`config.mk`:
```
export PLATFORM = asap7
export DESIGN_NAME = alu_share_arbiter
export DESIGN_NICKNAME = d
export VERILOG_FILES = /design/src/rtl/alu_pkg.sv /design/src/rtl/rr_arb2.sv /design/src/rtl/alu_share_arbiter.sv
export SDC_FILE = /design/constraint.sdc
export NUM_CORES = 1
export LEC_CHECK = 0
export BUFFER_PORTS_ARGS = -buffer_cell BUFx3_ASAP7_75t_R
export CORE_MARGIN = 1
export CORE_UTILIZATION = 40
export CORNER = BC
export CTS_CLUSTER_DIAMETER = 5
export DETAILED_ROUTE_END_ITERATION = 8
export GPL_ROUTABILITY_DRIVEN = 0
export PLACE_DENSITY = 0.66
export SLEW_MARGIN = 20
export SYNTH_ARGS = -nofsm -noshare
export SYNTH_HDL_FRONTEND = slang
export SYNTH_HIERARCHICAL = 1
export SYNTH_MINIMUM_KEEP_SIZE = 0
export SYNTH_SLANG_ARGS = --single-unit
```
`constraint.sdc`:
```
# times in ps, capacitances in fF
create_clock -name clk -period 240 [get_ports clk]
set_input_delay 12 -clock clk [delete_from_list [all_inputs] [get_ports clk]]
set_output_delay 12 -clock clk [all_outputs]
set_load 1 [all_outputs]
```
`src/rtl/alu_pkg.sv`:
```
// Opcode constants and FSM state encoding shared by the ALU-sharing arbiter and its users.
package alu_pkg;

  localparam logic [2:0] ALU_AND = 3'b000;
  localparam logic [2:0] ALU_OR  = 3'b001;
  localparam logic [2:0] ALU_ADD = 3'b010;
  localparam logic [2:0] ALU_SUB = 3'b110;
  localparam logic [2:0] ALU_SLT = 3'b111;

  typedef enum logic [1:0] {
    IDLE = 2'b00,
    WAIT = 2'b01,
    RESP = 2'b10
  } state_e;

endpackage

```
`src/rtl/rr_arb2.sv`:
```
// Two-way round-robin grant: a lone requester always wins, a tie goes to the one not served last.
module rr_arb2 (
  input  logic [1:0] req_valid,
  input  logic       last_grant,
  output logic       grant,
  output logic       grant_valid
);

  // Grant decode from the pending-request pair
  always_comb begin
    grant       = 1'b0;
    grant_valid = 1'b0;
    case (req_valid)
      2'b01: begin
        grant       = 1'b0;
        grant_valid = 1'b1;
      end
      2'b10: begin
        grant       = 1'b1;
        grant_valid = 1'b1;
      end
      2'b11: begin
        grant       = ~last_grant;
        grant_valid = 1'b1;
      end
      default: begin
        grant       = 1'b0;
        grant_valid = 1'b0;
      end
    endcase
  end

endmodule

```
`src/rtl/alu_share_arbiter.sv`:
```
// Shares one external combinational ALU between two requesters: accept one operation, hold the
// ALU operands in registers, sample the result after ALU_LAT cycles and return it tagged.
module alu_share_arbiter
  import alu_pkg::*;
#(
  parameter int W       = 32,
  parameter int OPW     = 3,
  parameter int ALU_LAT = 1
) (
  input  logic             clk,
  input  logic             rst_n,
  input  logic [1:0]       req_valid,
  output logic [1:0]       req_ready,
  input  logic [2*OPW-1:0] req_op,
  input  logic [2*W-1:0]   req_a,
  input  logic [2*W-1:0]   req_b,
  output logic             resp_valid,
  input  logic             resp_ready,
  output logic             resp_id,
  output logic [W-1:0]     resp_data,
  output logic [OPW-1:0]   alu_op,
  output logic [W-1:0]     alu_a,
  output logic [W-1:0]     alu_b,
  input  logic [W-1:0]     alu_s,
  output logic             busy
);

  // Counter is reloaded only in IDLE, so it never needs to wrap.
  localparam int CW = $clog2(ALU_LAT + 1);

  state_e         state_r;
  state_e         state_next_s;
  logic [OPW-1:0] op_r;
  logic [W-1:0]   a_r;
  logic [W-1:0]   b_r;
  logic           tag_r;
  logic [CW-1:0]  cnt_r;
  logic           last_grant_r;
  logic           resp_valid_r;
  logic           resp_id_r;
  logic [W-1:0]   resp_data_r;

  logic           grant_s;
  logic           grant_valid_s;
  logic           accept_s;
  logic [1:0]     req_ready_s;
  logic [OPW-1:0] sel_op_s;
  logic [W-1:0]   sel_a_s;
  logic [W-1:0]   sel_b_s;

  rr_arb2 u_rr_arb2 (
    .req_valid   (req_valid),
    .last_grant  (last_grant_r),
    .grant       (grant_s),
    .grant_valid (grant_valid_s)
  );

  // Next-state and requester handshake decode
  always_comb begin
    state_next_s = state_r;
    req_ready_s  = 2'b00;
    accept_s     = 1'b0;
    case (state_r)
      IDLE: begin
        if (grant_valid_s) begin
          req_ready_s  = grant_s ? 2'b10 : 2'b01;
          accept_s     = 1'b1;
          state_next_s = WAIT;
        end else begin
          state_next_s = IDLE;
        end
      end
      WAIT: begin
        if (cnt_r == CW'(1)) begin
          state_next_s = RESP;
        end else begin
          state_next_s = WAIT;
        end
      end
      RESP: begin
        if (resp_ready) begin
          state_next_s = IDLE;
        end else begin
          state_next_s = RESP;
        end
      end
      default: begin
        state_next_s = IDLE;
      end
    endcase
  end

  // Steer the granted requester's operation onto the capture path
  always_comb begin
    sel_op_s = req_op[OPW-1:0];
    sel_a_s  = req_a[W-1:0];
    sel_b_s  = req_b[W-1:0];
    if (grant_s) begin
      sel_op_s = req_op[2*OPW-1:OPW];
      sel_a_s  = req_a[2*W-1:W];
      sel_b_s  = req_b[2*W-1:W];
    end else begin
      sel_op_s = req_op[OPW-1:0];
      sel_a_s  = req_a[W-1:0];
      sel_b_s  = req_b[W-1:0];
    end
  end

  // State register
  always_ff @(posedge clk or negedge rst_n) begin
    if (!rst_n) begin
      state_r <= IDLE;
    end else begin
      state_r <= state_next_s;
    end
  end

  // Operand capture, latency countdown and response registers
  always_ff @(posedge clk or negedge rst_n) begin
    if (!rst_n) begin
      op_r         <= {OPW{1'b0}};
      a_r          <= {W{1'b0}};
      b_r          <= {W{1'b0}};
      tag_r        <= 1'b0;
      cnt_r        <= {CW{1'b0}};
      last_grant_r <= 1'b1;
      resp_valid_r <= 1'b0;
      resp_id_r    <= 1'b0;
      resp_data_r  <= {W{1'b0}};
    end else begin
      case (state_r)
        IDLE: begin
          if (accept_s) begin
            op_r  <= sel_op_s;
            a_r   <= sel_a_s;
            b_r   <= sel_b_s;
            tag_r <= grant_s;
            cnt_r <= CW'(ALU_LAT);
          end
        end
        WAIT: begin
          cnt_r <= cnt_r - CW'(1);
          if (cnt_r == CW'(1)) begin
            resp_data_r  <= alu_s;
            resp_id_r    <= tag_r;
            resp_valid_r <= 1'b1;
          end
        end
        RESP: begin
          // Fairness is updated only once the consumer has taken the result.
          if (resp_ready) begin
            resp_valid_r <= 1'b0;
            last_grant_r <= resp_id_r;
          end
        end
        default: begin
          resp_valid_r <= 1'b0;
        end
      endcase
    end
  end

  assign req_ready  = req_ready_s;
  assign resp_valid = resp_valid_r;
  assign resp_id    = resp_id_r;
  assign resp_data  = resp_data_r;
  assign alu_op     = op_r;
  assign alu_a      = a_r;
  assign alu_b      = b_r;
  assign busy       = (state_r != IDLE);

endmodule

```
# Yosys cells after proc, flatten, opt, wreduce, memory -nomap -nowiden

Index checks and enable logic that the tools add are counted.

Input bits: 171
Word-level logic and storage cells: 49
Register bits after elaboration: 106

Mux-type cells: 19
Add/subtract/negate cells: 1
Reduce and logical (&&, ||, !) cells: 9
Eq/ne operators: 8
Bitwise operators: 2

Operator list:

| kind                                                            | number |
|---|---|
| 32-bit two-way mux                                              | 2 |
| 2-bit two-way mux                                               | 5 |
| 2-bit AND reduction                                             | 4 |
| 1-bit two-way mux                                               | 7 |
| 2-bit == test, second input constant                            | 3 |
| 2-bit inequality test, second input constant                    | 3 |
| 2-bit one-hot mux with 3 select lines                           | 1 |
| 2-bit by 1-bit == test with 1-bit output, second input constant | 2 |
| 1-bit one-hot mux with 2 select lines                           | 2 |
| 2-bit nonzero test                                              | 2 |
| 3-bit two-way mux                                               | 1 |
| 1-bit one-hot mux with 3 select lines                           | 1 |
| 3-bit AND reduction                                             | 1 |
| 3-bit OR reduction                                              | 1 |
| 2-bit logical NOT                                               | 1 |
| 1-bit NOT                                                       | 2 |
| 1-bit subtractor, second input constant                         | 1 |

# Longest topological paths before layout

Gate-level depths: netlist of run 1.

Word-level depth: 7
Mapped depth: 7
Gate-level depth less buffers: 5

# Cells and area by module

Netlist of run 1, hierarchy kept.

Modules (own cells, without submodules):

| module            | times used | area an instance (um^2) | seq. area each (um^2) | cells an instance |
|---|---|---|---|---|
| alu_share_arbiter | 1          | 80.671                  | 40.182                | 610 |
| rr_arb2           | 1          | 0.262                   | 0.000                 | 3 |

# Worst setup path after synthesis of run 1

OpenSTA, ideal clock, no wires.

Path type: register to register
Start point: register state_r[0]
End point: register b_r[10], in the netlist alu_b[10]
Data arrival time: 154.3 ps
Slack: 70.5 ps
Required time: 224.8 ps
Buffers on the path: 2
Cell stages (with the launch flop): 6
Cell sequence: DFFASRHQNx1 > AND3x2 > BUFx4f > BUFx3 > OA211x2 > AOI21x1

Word-level cells in the longest chain between the ends: 3

RTL lines:

| element                           | line                                              | text |
|---|---|---|
| from (decl)                       | alu_share_arbiter.sv:31                           | `state_e state_r;` |
| from (signal assigned)            | alu_share_arbiter.sv:114                          | `state_r <= state_next_s;` |
| 2-bit logical NOT (*)             | alu_share_arbiter.sv:63, alu_share_arbiter.sv:131 |  |
| 1-bit two-way mux                 | alu_share_arbiter.sv:63                           | `case (state_r)` |
| 2-bit AND reduction (no line) (*) | --                                                |  |
| to (signal assigned)              | alu_share_arbiter.sv:123                          | `b_r <= {W{1'b0}};` |
| to (signal assigned)              | alu_share_arbiter.sv:136                          | `b_r <= sel_b_s;` |
| to (decl)                         | alu_share_arbiter.sv:35                           | `logic [W-1:0] b_r;` |

Mark *: on every way between the ends. The rest lies on a longest branch, timed or not.
A chain may end at the register's enable or synchronous reset.

# Final worst setup path of run 1

Start point: register state_r[0]
End point: register a_r[23], in the netlist alu_a[23]

Word-level cells in the longest chain between the ends: 3

RTL lines:

| element                           | line                                              | text |
|---|---|---|
| 2-bit logical NOT (*)             | alu_share_arbiter.sv:63, alu_share_arbiter.sv:131 |  |
| 1-bit two-way mux                 | alu_share_arbiter.sv:63                           |  |
| 2-bit AND reduction (no line) (*) | --                                                |  |
| to (signal assigned)              | alu_share_arbiter.sv:122                          | `a_r <= {W{1'b0}};` |
| to (signal assigned)              | alu_share_arbiter.sv:135                          | `a_r <= sel_a_s;` |
| to (decl)                         | alu_share_arbiter.sv:34                           | `logic [W-1:0] a_r;` |

Marked as above.

==> results of run 1 <==
[layout make-up]
class	instances	area share
Timing Repair Buffer	628	0.367
Sequential cell	106	0.293
Multi-Input combinational cell	289	0.215
Inverter	176	0.0563
Tie cell	106	0.0338
Tap cell	104	0.0221
Clock buffer	14	0.0120
Clock inverter	1	0.000638
[through the flow]
| stage | hold WS [ps] | worst slack [ps] | util |
|---|---|---|---|
| CTS | -15.5 | 26.2 | 0.646 |
| floorplan | -13.8 | 70.5 | - |
| detailed placement | 27.1 | 48.4 | 0.556 |
| global route | 2.32 | 6.54 | 0.690 |
| global placement | 25.8 | 51.1 | 0.556 |
| finish | 4.68 | 14.8 | 0.690 |
[kinds of logic after synthesis]
logic type / Yosys count
AO/OA/AOI/OAI: 174
buffers and inverters: 217
other: 1
AND/OR/NAND/NOR: 115
flip-flops: 106
[per-layer routing]
metal / vias up / GRT usage / share of wire
M1: 3204 / - / -
M2: 4291 / 0.233 / 0.33
M3: 628 / 0.198 / 0.47
M4: 161 / 0.0433 / 0.14
M5: 0 / 0.0487 / 0.062
M6: 0 / 0 / 0
M7: - / 0 / 0
[power breakdown]
group / switching (W) / leakage, nW / internal, W
clock: 0.000212 / 1.37 / 0.000169
sequential: 0.000233 / 12.6 / 0.00118
combinational: 0.00104 / 58.2 / 0.00139
[worst max-delay path, stage by stage (launching register included)]
cell	delay (ps)
DFFASRHQNx1	67
AND3x2	32
BUFx6f	23
OA211x2	39
BUFx2	15
AOI21x1	9
BUFx2	15
[worst max path at each step]
stage,slack (ps),from,end
2_1_floorplan,71,state_r[0]$_DFF_PN0_,alu_b[10]$_DFFE_PN0P_
3_3_place_gp,51,state_r[1]$_DFF_PN0_,resp_data[6]$_DFFE_PN0P_
3_5_place_dp,48,state_r[1]$_DFF_PN0_,resp_data[7]$_DFFE_PN0P_
4_1_cts,26,state_r[0]$_DFF_PN0_,alu_b[2]$_DFFE_PN0P_
5_1_grt,7,state_r[0]$_DFF_PN0_,alu_a[23]$_DFFE_PN0P_
6_report,15,state_r[0]$_DFF_PN0_,alu_a[23]$_DFFE_PN0P_
[registers in the layout, summed over array words and instances, names as in the netlist]
signal / count
alu_op: 3
state_r: 2
resp_id: 1
alu_b: 32
alu_a: 32
resp_valid: 1
last_grant_r: 1
tag_r: 1
resp_data: 32
cnt_r: 1
[layout by cell type (no fill, tap or decap), drive strengths merged]
cell type and instances:
AO21 34, NAND2 70, AOI21 69, AO32 1, OA21 3, TIEHI 106, OR2 3, AND2 3
NOR2 2, OR3 1, OA211 67, INV 177, DFFASRHQN 106, OR4 1, BUF 642, AND3 35
[what timing repair did]
action	CTS	global route
hold buffers	220	120
setup buffers	0	0
gates resized for setup	0	0
endpoints found under the hold margin	148	30
==> metrics.cfg, run 1 <==
[cts]
cts_tree = built
cts.path.max_buffers = 2
clk_pin_slew_ps = 22
clock_latency_ps = 48
clockRootBuffer = BUFx4
h-tree-depth = 3
numCtsBuffers = 9
clkSinkCount = 106

[global_route]
grt_max_degree = 59
grt_pass1_wl_um = 3590
grt-ovfl-total = 0
grtUsageTotal = 0.106
grt_pass1_vias = 7570

[sta]
period_share = 0.938
slew_headroom = 0.481
max_freq_mhz = 4440
final_hold_viol_count = 0
period_needed_ps = 225
drv_slew = 0
rsz0062_at_grt = false
clock_skew_ps = 2.80
fin_setup_tns_ps = 0
setup_viol = 0
worst_pin_slew_ps = 166

[drt]
drtAntennaViolNets = 0
finalWirelength_um = 2400
vias = 8284
route.m4.wl_um = 336
drt_iter0_markers = 221
viasPerCell = 5.82
drcViolationCount = 0
wl_m2_um = 794
avgRoutedWirePerCell_um = 1.68
dr.pass1.iters = 4
m3WireLength_um = 1120

[yosys]
ys_warn_count = 33
ys_ff_latch = 106
synth_area_leader_cell = DFFASRHQNx1
synthTopCellsByCount = 175 x INVx1, 106 x DFFASRHQNx1, 69 x AOI21x1, 69 x NAND2x1, 67 x OA211x2
syn_area_um2 = 80.9
syn_avg_cell_area_um2 = 0.132
synth_top_area_frac = 0.496
yosysSeqAreaShare = 0.496
synthAdderAreaFrac = 0
synthCells = 613
ys.flop_type = DFFASRHQNx1
yosys.cell_types.count = 24
synth.area.top_cells = DFFASRHQNx1 50%, AOI21x1 9.9%, OA211x2 9.7%, INVx1 9.5%, NAND2x1 7.5%
synth.most_common_cell = INVx1
synth_simple_gate_area_frac = 0.126
synth_comb_area_leader = compound AO/OA/AOI/OAI gates
synth_compound_area_frac = 0.238
synth_xor_area_frac = 0
async_flop_share = 1.00

[power_and_ir_drop]
power_w = 0.00422
p_per_area_nw_per_um2 = 30800
power.leakage_nw = 72.2
vdd.ir_drop.worst_v = 0.00835

[floorplan]
fp.dieH_um = 16.2
chipWidth_um = 16.2
core_area_um2 = 199
die_area_um2 = 263
ios = 275
row_count = 52
initial_core_util = 0.407

[setup_path]
timing.rr.end = alu_a[23]$_DFFE_PN0P_
ff2ff_path_depth = 6
crit_type = reg -> reg
cp.required_ps = 277
cp-end-kind = flip-flop
reg2reg_slack_ps = 15
timing.rr.start = state_r[0]$_DFF_PN0_
worstPathArrival_ps = 262
worst_setup_path_start_kind = flip-flop
path_max_fanout = 44

[final_layout]
multiInputGateArea_um2 = 29.5
nets = 1487
seqCellArea_um2 = 40.2
stdcell_count = 1424
area_growth_pct = 69.3
antenna_cells = 0
nFillCells = 1054
drive_gt1_frac = 0.548
stdcell_area_um2 = 137

[place]
port_buffers = 274
hpwl_um = 1590
placed_cells = 1069
place_area_um2 = 111

[run]
cap_violations = 0

[worst_hold_path]
hold_start = alu_s[18]
worstHoldPathType = in -> reg
whs_path_depth = 5
min_to = resp_data[18]$_DFFE_PN0P_

[run_status]
outcome = finished, final reports clean

Power figures use the tool's default switching activity.
==> run 2: changes to the inputs <==
--- a/config.mk
+++ b/config.mk
@@ -5,14 +5,15 @@
 export SDC_FILE = /design/constraint.sdc
 export NUM_CORES = 1
 export LEC_CHECK = 0
-export BUFFER_PORTS_ARGS = -buffer_cell BUFx3_ASAP7_75t_R
 export CORE_MARGIN = 1
 export CORE_UTILIZATION = 40
 export CORNER = BC
+export CTS_BUF_LIST = BUFx16f_ASAP7_75t_R
 export CTS_CLUSTER_DIAMETER = 5
 export DETAILED_ROUTE_END_ITERATION = 8
+export DONT_BUFFER_PORTS = 1
 export GPL_ROUTABILITY_DRIVEN = 0
-export PLACE_DENSITY = 0.66
+export PLACE_DENSITY = 0.54
 export SLEW_MARGIN = 20
 export SYNTH_ARGS = -nofsm -noshare
 export SYNTH_HDL_FRONTEND = slang
==> constraint.sdc (replaced) <==
# times in ps, capacitances in fF
create_clock -name clk -period 245 [get_ports clk]
set_input_delay 12.25 -clock clk [delete_from_list [all_inputs] [get_ports clk]]
set_output_delay 12.25 -clock clk [all_outputs]
set_load 1 [all_outputs]
==> metrics.cfg, run 2 (same netlist as run 1, synthesis figures left out) <==
[run_status]
outcome = finished, final reports clean  ; unchanged

[drt]
viasPerCell = 6.20  ; was 5.82
drcViolationCount = 0  ; unchanged
finalWirelength_um = 2040  ; was 2400 um
drtAntennaViolNets = 0  ; unchanged
dr.pass1.iters = 4  ; unchanged
vias = 6758  ; was 8284
drt_iter0_markers = 84  ; was 221
avgRoutedWirePerCell_um = 1.87  ; was 1.68 um

[sta]
rsz0062_at_grt = false  ; unchanged
period_needed_ps = 227  ; was 225 ps
period_share = 0.928  ; was 0.938
whs_ps = 0.673  ; was 4.68 ps
fin_setup_tns_ps = 0  ; unchanged
slew_headroom = 0.379  ; was 0.481
worst_pin_slew_ps = 199  ; was 166 ps
max_freq_mhz = 4400  ; was 4440 MHz
setup_viol = 0  ; unchanged
clock_skew_ps = 4.36  ; was 2.80 ps
final_hold_viol_count = 0  ; unchanged
drv_slew = 0  ; unchanged

[worst_hold_path]
min_to = alu_a[11]$_DFFE_PN0P_  ; was resp_data[18]$_DFFE_PN0P_
whs_path_depth = 4  ; was 5
hold_start = req_a[11]  ; was alu_s[18]
worstHoldPathType = in -> reg  ; unchanged

[floorplan]
chipWidth_um = 16.2  ; unchanged
die_area_um2 = 263  ; unchanged
ios = 275  ; unchanged
initial_core_util = 0.407  ; unchanged
fp.dieH_um = 16.2  ; unchanged
row_count = 52  ; unchanged
core_area_um2 = 199  ; unchanged

[cts]
cts_hold_buf = 163  ; was 220
clockRootBuffer = BUFx16f  ; was BUFx4
cts_tree = built  ; unchanged
clk_pin_slew_ps = 10  ; was 22 ps
post-cts-setup-buffer-count = 0  ; unchanged
cts.path.max_buffers = 2  ; unchanged
clkSinkCount = 106  ; unchanged
h-tree-depth = 3  ; unchanged
numCtsBuffers = 9  ; unchanged
clock_latency_ps = 39  ; was 48 ps

[global_route]
grtUsagem2 = 0.189  ; was 0.233
grt_max_degree = 106  ; was 59
m4_usage = 0.0357  ; was 0.0433
grtUsageTotal = 0.0895  ; was 0.106
grt-ovfl-total = 0  ; unchanged
grt_pass1_vias = 6250  ; was 7570
top_usage_layer = M2  ; unchanged
use_m3 = 0.174  ; was 0.198
grt_pass1_wl_um = 3020  ; was 3590 um

[power_and_ir_drop]
p_seq_frac = 0.369  ; was 0.335
power.leakage_nw = 54.0  ; was 72.2 nW
p_clk_frac = 0.159  ; was 0.090
p_int_w = 0.00241  ; was 0.00274 W
switching_share = 0.362  ; was 0.352
power_switching_w = 0.00137  ; was 0.00148 W
combinationalPowerShare = 0.472  ; was 0.575
p_per_area_nw_per_um2 = 34200  ; was 30800 nW/um^2
vdd.ir_drop.worst_v = 0.00877  ; was 0.00835 V

[final_layout]
area_growth_pct = 36.6  ; was 69.3%
drive_gt1_frac = 0.394  ; was 0.548
mostFrequentLayoutCells = 281 x BUFx2, 176 x INVx1, 106 x DFFASRHQNx1, 106 x TIEHIx1  ; was 342 x BUFx2, 283 x BUFx3, 175 x INVx1
seqCellArea_um2 = 40.2  ; unchanged
layout_commonest_cell = BUFx2  ; unchanged
multiInputGateArea_um2 = 29.5  ; unchanged
nFillCells = 1087  ; was 1054
fin_util = 0.557  ; was 0.690
nets = 1153  ; was 1487
antenna_cells = 0  ; unchanged

[setup_path]
worst_path_max_delay_cell = BUFx3  ; was DFFASRHQNx1
path_max_fanout = 40  ; was 44
reg2reg_slack_ps = 18  ; was 15 ps
cp-end-kind = flip-flop  ; unchanged
crit_type = reg -> reg  ; unchanged
path_cells = INVx1, AOI21x1, BUFx3, NAND2x1, BUFx2, OA211x2, BUFx2, AOI21x1, BUFx2  ; was AND3x2, BUFx6f, OA211x2, BUFx2, AOI21x1, BUFx2
timing.rr.end = alu_op[1]$_DFFE_PN0P_  ; was alu_a[23]$_DFFE_PN0P_
cpPeakStageDelay_ps = 43  ; was 67 ps
crit_path_frequent_cell = BUFx2  ; unchanged
worstPathArrival_ps = 250  ; was 262 ps
worst_setup_path_start_kind = flip-flop  ; unchanged
timing.rr.start = last_grant_r$_DFFE_PN1P_  ; was state_r[0]$_DFF_PN0_
ff2ff_path_depth = 9  ; was 6
cp.required_ps = 268  ; was 277 ps

[place]
port_buffers = 0  ; was 274
hpwl_um = 1400  ; was 1590 um

[run]
cap_violations = 0  ; unchanged

## run 2: changes by cell type in the layout (fill, tap and decap cells not counted), sizes merged
| cell | before | now |
|---|---|---|
| BUF | 642 | 303 |
| INV | 177 | 182 |
## run 2: critical path, delay by kind of cell, from the launching register on
kind	cells	cell delay, ps
AOI/OAI and AO/OA	3	51
DFF	1	39
and+or+nand+nor	1	10
buffers and inverters	5	98
## run 2: layer usage
layer	wire (um)	up-vias
M3	979	519
M2	664	3532
M5	141	2
M4	251	169
M6	0	0
M1	-	2536
M7	0	-
## run 2: final cells by class
cell class,instances,share of cell area
timing repair buffer,294,0.201
tie,106,0.0419
clock buffer,9,0.0261
clock inverter,6,0.00396
tap,104,0.0274
inverter,176,0.0697
multi-input combinational,289,0.266
sequential,106,0.363
## run 2: worst max path at each step
| stage | from | endpoint | slack, ps | depth (start not counted) |
|---|---|---|---|---|
| after detailed placement | state_r[0]$_DFF_PN0_ | alu_a[27]$_DFFE_PN0P_ | 60 | 4 |
| final | last_grant_r$_DFFE_PN1P_ | alu_op[1]$_DFFE_PN0P_ | 18 | 9 |
| after global routing | last_grant_r$_DFFE_PN1P_ | alu_op[1]$_DFFE_PN0P_ | 10 | 9 |
| after global placement | last_grant_r$_DFFE_PN1P_ | alu_b[11]$_DFFE_PN0P_ | 63 | 6 |
| after floorplan | state_r[0]$_DFF_PN0_ | alu_b[10]$_DFFE_PN0P_ | 76 | 5 |
| after CTS | state_r[1]$_DFF_PN0_ | req_ready[0] | 19 | 4 |
## run 2: stage by stage
stage	setup WS (ps)	total power, W	instance area, um^2	cells
4_1_cts	19.1	0.00356	102	971
3_3_place_gp	62.7	0.00270	86.6	793
2_1_floorplan	75.5	0.00259	85.5	718
5_1_grt	10.4	0.00392	111	1090
6_report	17.7	0.00378	111	1090
3_5_place_dp	59.7	0.00272	86.6	793
## run 2: power by group through the flow
stage               Combinational, W  Clock, W  Sequential, W
finish                       0.00178  0.000602        0.00139
global route                 0.00188  0.000628        0.00141
CTS                          0.00156  0.000610        0.00139
detailed placement           0.00131         0        0.00141
global placement             0.00130         0        0.00140
floorplan                    0.00122         0        0.00137
==> run 3: changes to the inputs <==
--- a/config.mk
+++ b/config.mk
@@ -8,11 +8,12 @@
 export CORE_MARGIN = 1
 export CORE_UTILIZATION = 40
 export CORNER = BC
-export CTS_BUF_LIST = BUFx16f_ASAP7_75t_R
+export CTS_BUF_LIST = BUFx8_ASAP7_75t_R
 export CTS_CLUSTER_DIAMETER = 5
 export DETAILED_ROUTE_END_ITERATION = 8
 export DONT_BUFFER_PORTS = 1
 export GPL_ROUTABILITY_DRIVEN = 0
+export MAX_ROUTING_LAYER = M5
 export PLACE_DENSITY = 0.54
 export SLEW_MARGIN = 20
 export SYNTH_ARGS = -nofsm -noshare
==> metrics.cfg, run 3 (same netlist as run 1, synthesis figures left out) <==
[run_status]
outcome = complete, but fails checks  ; was finished, final reports clean
violations = hold timing

[setup_path]
crit_end = alu_a[26]$_DFFE_PN0P_  ; was alu_op[1]$_DFFE_PN0P_
cp.required_ps = 273  ; was 268 ps
worstPathArrival_ps = 271  ; was 250 ps
path_buf_inv = 5  ; unchanged
cp.depth = 9  ; unchanged
critical_path.top_delay_family = buffers and inverters  ; unchanged
critPathLaunch = last_grant_r$_DFFE_PN1P_  ; unchanged
timing.rr.end = alu_a[26]$_DFFE_PN0P_  ; was alu_op[1]$_DFFE_PN0P_
cp-end-kind = flip-flop  ; unchanged
timing.rr.start = last_grant_r$_DFFE_PN1P_  ; unchanged
worst_setup_path_start_kind = flip-flop  ; unchanged
ff2ff_path_depth = 9  ; unchanged
worst_path_max_delay_cell = DFFASRHQNx1  ; was BUFx3
crit_path_frequent_cell = BUFx2  ; unchanged
crit_type = reg -> reg  ; unchanged
path_max_fanout = 48  ; was 40
path_cells = INVx1, AOI21x1, BUFx6f, NAND2x1, BUFx2, OA211x2, BUFx2, AOI21x1, BUFx2  ; was INVx1, AOI21x1, BUFx3, NAND2x1, BUFx2, OA211x2, BUFx2, AOI21x1, BUFx2
reg2reg_slack_ps = 2  ; was 18 ps
cpPeakStageDelay_ps = 40  ; was 43 ps

[drt]
vias = 7167  ; was 6758
route.m4.wl_um = 249  ; was 251 um
avgRoutedWirePerCell_um = 1.87  ; about the same
drcViolationCount = 0  ; unchanged
dr.pass1.iters = 5  ; was 4
viasPerCell = 6.11  ; was 6.20
wl_m2_um = 710  ; was 664 um
drtAntennaViolNets = 0  ; unchanged
m3WireLength_um = 1070  ; was 979 um
drt_iter0_markers = 232  ; was 84
finalWirelength_um = 2190  ; was 2040 um

[sta]
slew_headroom = 0.598  ; was 0.379
period_share = 0.990  ; was 0.928
max_freq_mhz = 4120  ; was 4400 MHz
whs_ps = -3.90  ; was 0.673 ps
final_hold_viol_count = 2  ; was 0
setup_viol = 0  ; unchanged
period_needed_ps = 243  ; was 227 ps
fin_setup_tns_ps = 0  ; unchanged
drv_slew = 0  ; unchanged
clock_skew_ps = 2.34  ; was 4.36 ps
worst_slack_ps = 2.40  ; was 17.7 ps
worst_pin_slew_ps = 129  ; was 199 ps

[cts]
clock_latency_ps = 42  ; was 39 ps
h-tree-depth = 3  ; unchanged
clockRootBuffer = BUFx8  ; was BUFx16f
numCtsBuffers = 9  ; unchanged
clkSinkCount = 106  ; unchanged
clk_pin_slew_ps = 15  ; was 10 ps
cts_tree = built  ; unchanged
cts.path.max_buffers = 2  ; unchanged

[power_and_ir_drop]
vdd.ir_drop.worst_v = 0.00672  ; was 0.00877 V
p_clk_frac = 0.112  ; was 0.159
p_int_w = 0.00241  ; about the same
power_switching_w = 0.00142  ; was 0.00137 W
combinationalPowerShare = 0.524  ; was 0.472
power.leakage_nw = 57.2  ; was 54.0 nW
p_per_area_nw_per_um2 = 33000  ; was 34200 nW/um^2
switching_share = 0.371  ; was 0.362
p_seq_frac = 0.364  ; was 0.369

[floorplan]
row_count = 52  ; unchanged
fp.dieH_um = 16.2  ; unchanged
die_area_um2 = 263  ; unchanged
core_area_um2 = 199  ; unchanged
initial_core_util = 0.407  ; unchanged
ios = 275  ; unchanged
chipWidth_um = 16.2  ; unchanged

[place]
port_buffers = 0  ; unchanged
hpwl_um = 1390  ; was 1400 um
dp_slack_ps = 61.2  ; was 59.7 ps

[final_layout]
antenna_cells = 0  ; unchanged
drive_gt1_frac = 0.442  ; was 0.394
area_growth_pct = 43.2  ; was 36.6%
layout_commonest_cell = BUFx2  ; unchanged
nets = 1235  ; was 1153
fin_util = 0.583  ; was 0.557
nFillCells = 1103  ; was 1087
mostFrequentLayoutCells = 362 x BUFx2, 175 x INVx1, 106 x DFFASRHQNx1, 106 x TIEHIx1, 69 x AOI21x1  ; was 281 x BUFx2, 176 x INVx1, 106 x DFFASRHQNx1, 106 x TIEHIx1

[global_route]
grt-ovfl-total = 0  ; unchanged
grtUsageTotal = 0.119  ; was 0.0895
grt_pass1_vias = 6274  ; was 6250
grt_pass1_wl_um = 3100  ; was 3020 um
grt_max_degree = 89  ; was 106

[run]
cap_violations = 0  ; unchanged

[worst_hold_path]
worstHoldPathType = in -> reg  ; unchanged

[run 3: stage by stage]
| step | instance area (um^2) | power, W | instances |
|---|---|---|---|
| 2_1_floorplan | 85.5 | 0.00259 | 718 |
| 3_3_place_gp | 86.5 | 0.00269 | 793 |
| 3_5_place_dp | 86.5 | 0.00271 | 793 |
| 4_1_cts | 101 | 0.00345 | 974 |
| 5_1_grt | 116 | 0.00397 | 1173 |
| 6_report | 116 | 0.00382 | 1173 |
[run 3: repair_timing]
action | 4_1_cts | 5_1_grt
setup buffers | 0 | 0
hold buffers | 165 | 198
endpoints found under the hold margin | 208 | 50
setup endpoints to repair | 0 | 1
[run 3: final cells by class]
cell class | count | area [um^2] | area share
Tie cell | 106 | 4.64 | 0.0400
Clock inverter | 7 | 0.816 | 0.00705
Inverter | 176 | 7.71 | 0.0666
Timing Repair Buffer | 376 | 28.4 | 0.245
Tap cell | 104 | 3.03 | 0.0262
Clock buffer | 9 | 1.57 | 0.0136
Multi-Input combinational cell | 289 | 29.5 | 0.255
Sequential cell | 106 | 40.2 | 0.347
[run 3: worst min path at each step]
stage / startpoint / end / cells after the start / slack (ps)
after floorplan: rst_n / last_grant_r$_DFFE_PN1P_ / 0 / -14
after global routing: req_b[6] / alu_b[6]$_DFFE_PN0P_ / 4 / -6
final: req_b[6] / alu_b[6]$_DFFE_PN0P_ / 4 / -4
after detailed placement: rst_n / alu_a[5]$_DFFE_PN0P_ / 0 / 0.1
after global placement: rst_n / alu_a[2]$_DFFE_PN0P_ / 0 / 3
after CTS: req_a[24] / alu_a[24]$_DFFE_PN0P_ / 3 / -19
[run 3: power by group through the flow]
stage	registers [W]	clock network, W	logic, W
floorplan	0.00137	0	0.00122
global placement	0.00140	0	0.00129
detailed placement	0.00141	0	0.00130
CTS	0.00139	0.000435	0.00162
global route	0.00141	0.000457	0.00210
finish	0.00139	0.000429	0.00200
[run 3: routing by layer]
| layer | part of all wire | global-route usage |
|---|---|---|
| M7 | 0 | - |
| M6 | 0 | - |
| M5 | 0.072 | 0.0520 |
| M4 | 0.11 | 0.0362 |
| M3 | 0.49 | 0.176 |
| M2 | 0.32 | 0.188 |
[run 3: worst register-to-register path, stage delays in order, from the launching register on]
cell,delay (ps)
DFFASRHQNx1,40
INVx1,10
AOI21x1,26
BUFx6f,27
NAND2x1,44
BUFx2,16
OA211x2,26
BUFx2,15
AOI21x1,8
BUFx2,16
